### src/rtl/pixel_frame_tx.sv
// Frame transmitter: buffers one N x M frame of pixels and streams it as a single
// contiguous data_valid burst once the downstream filter signals fill_now.
module pixel_frame_tx #(
  parameter int N  = 5,
  parameter int M  = 5,
  parameter int DW = 8,
  parameter int AW = 5
) (
  input  logic          clk,
  input  logic          rst_n,
  input  logic          i_wr_en,
  input  logic [AW-1:0] i_wr_addr,
  input  logic [DW-1:0] i_wr_data,
  input  logic          i_start,
  input  logic          i_loop,
  input  logic          i_fill_now,
  output logic [DW-1:0] o_din,
  output logic          o_data_valid,
  output logic          o_busy,
  output logic          o_frame_done,
  output logic          o_wr_err,
  output logic [15:0]   o_frame_cnt
);

  localparam int              FS        = N * M;
  localparam logic [AW:0]     FS_EXT    = (AW+1)'(FS);
  localparam logic [AW-1:0]   LAST_ADDR = AW'(FS - 1);

  typedef enum logic [1:0] {IDLE, WAIT_RDY, SEND, DONE} state_t;

  state_t        r_state;
  logic [DW-1:0] r_buf [FS];
  logic [AW-1:0] r_rd_ptr;
  logic          r_last;

  logic          w_addr_ok;
  logic          w_wr_accept;
  logic          w_rd_en;
  logic [AW-1:0] w_rd_addr;

  assign w_addr_ok   = ({1'b0, i_wr_addr} < FS_EXT);
  assign w_wr_accept = i_wr_en && (r_state == IDLE) && w_addr_ok;

  // Single synchronous read port; o_din is the registered read data itself.
  assign w_rd_en   = ((r_state == WAIT_RDY) && i_fill_now) || ((r_state == SEND) && !r_last);
  assign w_rd_addr = (r_state == SEND) ? r_rd_ptr : '0;

  always_ff @(posedge clk) begin
    if (w_wr_accept) begin
      r_buf[i_wr_addr] <= i_wr_data;
    end
  end

  always_ff @(posedge clk or negedge rst_n) begin
    if (!rst_n) begin
      r_state      <= IDLE;
      r_rd_ptr     <= '0;
      r_last       <= 1'b0;
      o_din        <= '0;
      o_data_valid <= 1'b0;
      o_busy       <= 1'b0;
      o_frame_done <= 1'b0;
      o_wr_err     <= 1'b0;
      o_frame_cnt  <= '0;
    end else begin
      o_frame_done <= 1'b0;
      o_wr_err     <= i_wr_en && !w_wr_accept;

      if (w_rd_en) begin
        o_din <= r_buf[w_rd_addr];
      end

      case (r_state)
        IDLE: begin
          if (i_start) begin
            r_state <= WAIT_RDY;
            o_busy  <= 1'b1;
          end
        end
        WAIT_RDY: begin
          if (i_fill_now) begin
            r_state      <= SEND;
            o_data_valid <= 1'b1;
            r_rd_ptr     <= AW'(1);
            r_last       <= (FS == 1);
          end
        end
        SEND: begin
          // r_last marks that the final pixel is already on o_din.
          if (r_last) begin
            r_state      <= DONE;
            o_data_valid <= 1'b0;
            r_rd_ptr     <= '0;
            r_last       <= 1'b0;
            o_frame_cnt  <= o_frame_cnt + 16'd1;
            o_frame_done <= 1'b1;
          end else begin
            r_rd_ptr <= r_rd_ptr + 1'b1;
            r_last   <= (r_rd_ptr == LAST_ADDR);
          end
        end
        DONE: begin
          if (i_loop) begin
            r_state <= WAIT_RDY;
          end else begin
            r_state <= IDLE;
            o_busy  <= 1'b0;
          end
        end
        default: begin
          r_state      <= IDLE;
          o_busy       <= 1'b0;
          o_data_valid <= 1'b0;
        end
      endcase
    end
  end

endmodule

### config.mk
export PLATFORM = ihp-sg13g2
export DESIGN_NAME = pixel_frame_tx
export DESIGN_NICKNAME = d
export VERILOG_FILES = /design/src/rtl/pixel_frame_tx.sv
export SDC_FILE = /design/constraint.sdc
export NUM_CORES = 1
export LEC_CHECK = 0
export BUFFER_PORTS_ARGS = -buffer_cell sg13g2_buf_2
export CAP_MARGIN = 10
export CORE_UTILIZATION = 35
export CTS_BUF_LIST = sg13g2_buf_8 sg13g2_buf_16
export CTS_CLUSTER_DIAMETER = 100
export CTS_CLUSTER_SIZE = 5
export DETAILED_ROUTE_END_ITERATION = 12
export PLACE_DENSITY_LB_ADDON = 0.25
export SLEW_MARGIN = 20
export SYNTH_ARGS = -nofsm -noshare
export SYNTH_HDL_FRONTEND = slang
export SYNTH_SLANG_ARGS = --single-unit
### constraint.sdc
create_clock -name clk -period 1.75 [get_ports clk]
set_input_delay 0.0875 -clock clk [delete_from_list [all_inputs] [get_ports clk]]
set_output_delay 0.0875 -clock clk [all_outputs]
set_load 0.02 [all_outputs]
==> flow_summary.ini, run 1 <==
[sta]
slew_headroom = 0.821
report.final.hold_viol_count = 0
min_period_over_period = 0.943
worstMarginPinSlew_ps = 449
rsz0062_at_grt = no
fin_crit_ps = 1650
slew_viol_final = 0
finalSetupViolCount = 0
fin_worst_skew_ps = 9.14
drv_fanout = 0
setup_tns_ps = 0
max_freq_mhz = 606

[final_layout]
area_delta_synth_final_pct = 20.9
final_nets = 1338
final_common_cell = dfrbpq_1
post-route-util = 0.428
drive_above_1_share = 0.118
mostFrequentLayoutCells = dfrbpq_1 (236), mux2_1 (217), tiehi (200)
n_antenna_cell = 0

[clock_network]
h-tree-depth = 3
cts_buffers = 57
clk_pin_slew_worst_paths_ps = 20
cts_tree = built
cts_buffer_depth = 3
clkSinkCount = 236
cts_root_buf = buf_8
clk_latency_ps = 320
cts_setup_buffers = 0

[setup_path]
crit_fanout = 8
start_kind = register
cp.arrival_ps = 1850
r2r_slack_ps = 100
crit_type = reg -> reg
r2r-start = r_rd_ptr[2]
required_ps = 1950
worstRegToRegCells = 7
crit_path_end_kind = register
rr_endpoint = o_din[7]

[floorplanning]
io_pins = 47
die_w_um = 279
start_util = 0.354
num_rows = 64
tap_cells = 0
core_sq_um = 58900
die_h_um = 279
fp.dieArea_sq_um = 77800

[route]
drt_iter0_markers = 430
routed_wl_um = 42100
ant_nets = 0
vias = 7970
routedWlPerCell_um = 31.9
drc_errors = 0
via_per_inst = 6.04
drt_first_pass_iters = 4

[grt]
grt_max_degree = 9
grt_overflow_total = 0
grt_pass1_vias = 8557
grt_pass1_wl_um = 62800
gr-usage-all-layers = 0.0714
antenna_found_initial = 0

[place]
place.port_buffers = 46
place_congestion = 0.468
hpwlAfterDp_um = 31800

[run]
drv_cap = 0

[yosys]
seq_area_frac_synth = 0.555
syn_avg_cell_area_sq_um = 21.2
synth_warnings = 1
yosysUniqueCellTypes = 36
netlist_area_sq_um = 20800
synth-seq-cells = 236
netlist_instances = 982

[power]
power.density_nw_per_um2 = 771
p_leak_uw = 2.27
ir_worst_vdd_uv = 7230

[worst_hold_path]
hp-class = in -> reg
min_from = i_wr_data[0]
whs_endpoint = r_buf[11][0]
hold_depth = 2

[run_status]
outcome = finished, final reports clean
## cell type report
type                    count  area [sq um]
fillers                  3467         33700
clock buffers              58          2410
tie cells                 200          1450
multi-input cells         606          7990
clock inverters             1          5.44
repair buffers            186          1590
inverters                  32           174
flip-flops and latches    236         11600
## synth_stat cells
| cell | number | area share |
|---|---|---|
| dfrbpq_1 | 236 | 0.56 |
| mux2_1 | 217 | 0.19 |
| o21ai_1 | 77 | 0.034 |
| a21oi_1 | 48 | 0.021 |
| buf_1 | 45 | 0.016 |
| nand2_1 | 41 | 0.014 |
| buf_2 | 37 | 0.016 |
| a22oi_1 | 35 | 0.018 |
| inv_1 | 32 | 0.0084 |
| a221oi_1 | 30 | 0.021 |
| nand2b_1 | 27 | 0.012 |
| nor2_1 | 26 | 0.0091 |
| buf_4 | 19 | 0.013 |
| nand3_1 | 17 | 0.0074 |
| nor2b_1 | 16 | 0.0070 |
| xnor2_1 | 11 | 0.0077 |
| nand3b_1 | 9 | 0.0055 |
| and2_1 | 8 | 0.0035 |
| nand4_1 | 7 | 0.0037 |
| mux4_1 | 6 | 0.011 |
| buf_8 | 5 | 0.0057 |
| nor2_2 | 5 | 0.0026 |
| xor2_1 | 5 | 0.0035 |
| nor3_1 | 4 | 0.0017 |
| nor4_2 | 4 | 0.0042 |
| a21o_1 | 3 | 0.0018 |
| nand2_2 | 3 | 0.0016 |
| a21oi_2 | 1 | 0.00070 |
| and3_2 | 1 | 0.00061 |
| and4_1 | 1 | 0.00070 |
| buf_16 | 1 | 0.0022 |
| nor3_2 | 1 | 0.00078 |
| or2_1 | 1 | 0.00044 |
| or3_1 | 1 | 0.00061 |
| or4_1 | 1 | 0.00070 |
| tiehi | 1 | 0.00035 |
## flip-flops by register name, indices dropped and copies added (netlist names)
name,flops
r_buf,200
o_frame_cnt,16
o_din,8
r_rd_ptr,5
r_state,2
o_busy,1
o_data_valid,1
o_frame_done,1
o_wr_err,1
r_last,1
## how the worst max path moves through the flow
stage                      startpoint              end  slack, ps  cells after the start
final                     r_rd_ptr[2]         o_din[7]        100                      7
after global routing       r_state[1]         o_din[2]         40                      9
after CTS                  r_state[1]         o_din[7]         80                      7
after detailed placement   r_state[1]         o_din[7]        110                      7
after global placement     r_state[1]         o_din[7]        100                      7
after floorplan            r_state[1]  o_frame_cnt[15]        480                      8
## worst max-delay path: stages (launching register included)
cell and delay [ps]:
dfrbpq_1 270, nor2b_1 290, and2_1 230, buf_8 130, buf_1 120, a21oi_1 80, a221oi_1 270, or3_1 140
## report_power, final
part	total, uW	switching, uW	internal (uW)
Combinational	3650	1970	1680
Clock	6260	1890	4370
Sequential	9520	495	9030
Total	19400	4350	15100
## routing by layer
metal	share of wire	GRT usage	vias to the layer above	routed length (um)
Metal1	-	-	4142	-
Metal2	0.49	0.162	3689	20700
Metal3	0.48	0.126	137	20400
Metal4	0.024	0.000499	2	1000
Metal5	0.00031	0	-	13
## cells by family (layout without fill, tap and decap cells)
| logic type | after synthesis | in the layout | share of synthesized area |
|---|---|---|---|
| buffers and inverters | 139 | 277 | 0.0612 |
| XOR/XNOR | 16 | 16 | 0.0112 |
| multiplexers | 223 | 223 | 0.200 |
| other | 1 | 200 | 0.000348 |
| AND/OR/NAND/NOR | 173 | 173 | 0.0761 |
| AO/OA/AOI/OAI | 194 | 194 | 0.0961 |
| flip-flops | 236 | 236 | 0.555 |
## what timing repair did
| item | CTS | global route |
|---|---|---|
| gates resized for setup | 0 | 4 |
| endpoints found under the setup margin | 0 | 7 |
| endpoints found under the hold margin | 6 | 0 |
| hold buffers | 5 | 0 |
## metrics by stage
step	total power, uW	std cells	setup WS (ps)	cell area, sq um	hold WS, ps
final	19400	1319	99.7	25200	40.6
after global placement	13100	1255	105	22700	270
after floorplan	12000	1181	480	22300	174
after global routing	20200	1319	44.7	25200	1.65
after CTS	19500	1319	79.4	25200	7.77
after detailed placement	13200	1255	105	22700	272
Note: power is estimated with default switching activity, not from simulation.
==> run 2: changes to the inputs <==
--- a/config.mk
+++ b/config.mk
@@ -5,7 +5,7 @@
 export SDC_FILE = /design/constraint.sdc
 export NUM_CORES = 1
 export LEC_CHECK = 0
-export BUFFER_PORTS_ARGS = -buffer_cell sg13g2_buf_2
+export BUFFER_PORTS_ARGS = -buffer_cell sg13g2_buf_1
 export CAP_MARGIN = 10
 export CORE_UTILIZATION = 35
 export CTS_BUF_LIST = sg13g2_buf_8 sg13g2_buf_16
==> run 2 against run 1 <==
Die area is the same. Critical path depth shrank 1. Worst hold slack lost 2.2 ps. Design area shrank 0.66%. Largest cell class unchanged.
==> flow_summary.ini, run 2 (same netlist as run 1, synthesis figures left out) <==
[run_status]
outcome = finished, final reports clean

[route]
wl_metal4_um = 1010
via_per_inst = 6.05
vias = 7946
wl_metal2_um = 20900
wl_metal3_um = 19900
ant_nets = 0
top_layer_used = Metal5
drt_iter0_markers = 345
routed_wl_um = 41800
routedWlPerCell_um = 31.8
drt_first_pass_iters = 4
drc_errors = 0

[floorplanning]
fp.dieArea_sq_um = 77800
tap_cells = 0
io_pins = 47
die_w_um = 279
die_h_um = 279
core_sq_um = 58900
start_util = 0.354
num_rows = 64

[final_layout]
fin_cells = 1313
area_delta_synth_final_pct = 20.1
n_antenna_cell = 0
post-route-util = 0.425
largest_reg_flops = 200
final_common_cell = dfrbpq_1
final_nets = 1332
n_fill_cell = 3456
reg.largest.list = r_buf x200, o_frame_cnt x16, o_din x8
top_register = r_buf
drive_above_1_share = 0.0807
mostFrequentLayoutCells = dfrbpq_1 (235), mux2_1 (217), tiehi (200)

[setup_path]
cp_top_family = buffers and inverters
crit_type = reg -> reg
required_ps = 1930
crit_path_end_kind = register
r2r_slack_ps = 150
cp.arrival_ps = 1790
crit_path_frequent_cell = buf_1
start_kind = register
slowest_delay_ps = 300
crit_chain = buf_1 -> buf_1 -> mux4_1 -> a21o_1 -> o21ai_1 -> a22oi_1
crit_buf_inv = 2
slowest_stage = buf_1
crit_fanout = 8

[grt]
grt_pass1_wl_um = 62400
grt_overflow_total = 0
gr-usage-all-layers = 0.0709
grt_pass1_vias = 8504
grt_max_degree = 9
antenna_found_initial = 0

[clock_network]
cts_root_buf = buf_8
clkSinkCount = 236
cts_buffers = 57
h-tree-depth = 3
cts_buffer_depth = 3
clk_latency_ps = 320
cts_tree = built
clk_pin_slew_worst_paths_ps = 20

[sta]
max_freq_mhz = 624
slew_headroom = 0.844
finalSetupViolCount = 0
rsz0062_at_grt = no
min_period_over_period = 0.915
fin_crit_ps = 1600
setup_tns_ps = 0
slew_viol_final = 0
worstMarginPinSlew_ps = 390
fin_worst_skew_ps = 9.95
drv_fanout = 0
report.final.hold_viol_count = 0

[power]
finalPower_uw = 19300
p_leak_uw = 2.28
power.density_nw_per_um2 = 772
ir_worst_vdd_uv = 8700

[place]
place_congestion = 0.471
place.port_buffers = 46
hpwlAfterDp_um = 32000
dpl.cell_count = 1251

[run]
drv_cap = 0

[worst_hold_path]
hp-class = in -> reg
-- run 2: cell count changes in the layout (fill, tap and decap cells not counted), sizes merged --
cell | before | now
dlygate4sd3 | 5 | 3
buf | 239 | 235
-- run 2: repair_timing --
item | in CTS | in global routing
setup buffers | 0 | 0
endpoints found under the hold margin | 2 | 0
hold buffers | 3 | 0
endpoints found under the setup margin | 0 | 8
resized for setup | 0 | 2
-- run 2: where the power goes --
group,switching [uW],internal (uW)
Sequential,524,9030
Combinational,1940,1590
Clock,1870,4370
-- run 2: layer usage --
metal / up-vias / track usage
Metal1: 4131 / -
Metal3: 157 / 0.122
Metal5: - / 0
Metal2: 3655 / 0.164
Metal4: 3 / 0.00177
-- run 2: path summary, 6_finish.rpt --
path / from / end / cells past startpoint
worst max-delay path: r_rd_ptr[0] / o_din[1] / 6
worst min-delay path: i_wr_data[1] / r_buf[11][1] / 2
worst max register to register: r_rd_ptr[0] / o_din[1] / 6
worst min register to register: o_frame_cnt[15] / o_frame_cnt[15] / 1
max in group asynchronous: rst_n / o_frame_cnt[6] / 3
min in group asynchronous: rst_n / r_state[0] / 1
-- run 2: worst register-to-register path: stages, from the launching register on --
cell      delay, ps
dfrbpq_1        280
buf_1           300
buf_1           240
mux4_1          290
a21o_1          140
o21ai_1         130
a22oi_1          90
-- run 2: layout make-up --
cell class	instances	area (sq um)	area share
multi-input cells	606	7990	0.319
flip-flops and latches	236	11600	0.462
tie cells	200	1450	0.0580
clock buffers	58	2410	0.0964
repair buffers	180	1430	0.0571
clock inverters	1	5.44	0.000218
inverters	32	174	0.00696
-- run 2: stage by stage --
step | hold slack (ps) | worst slack, ps | area, sq um
2_1_floorplan | 174 | 480 | 22300
3_3_place_gp | 271 | 85.4 | 22600
3_5_place_dp | 283 | 69.3 | 22600
4_1_cts | 19.3 | 75.6 | 25000
5_1_grt | 26.2 | 47.5 | 25000
6_report | 38.4 | 149 | 25000
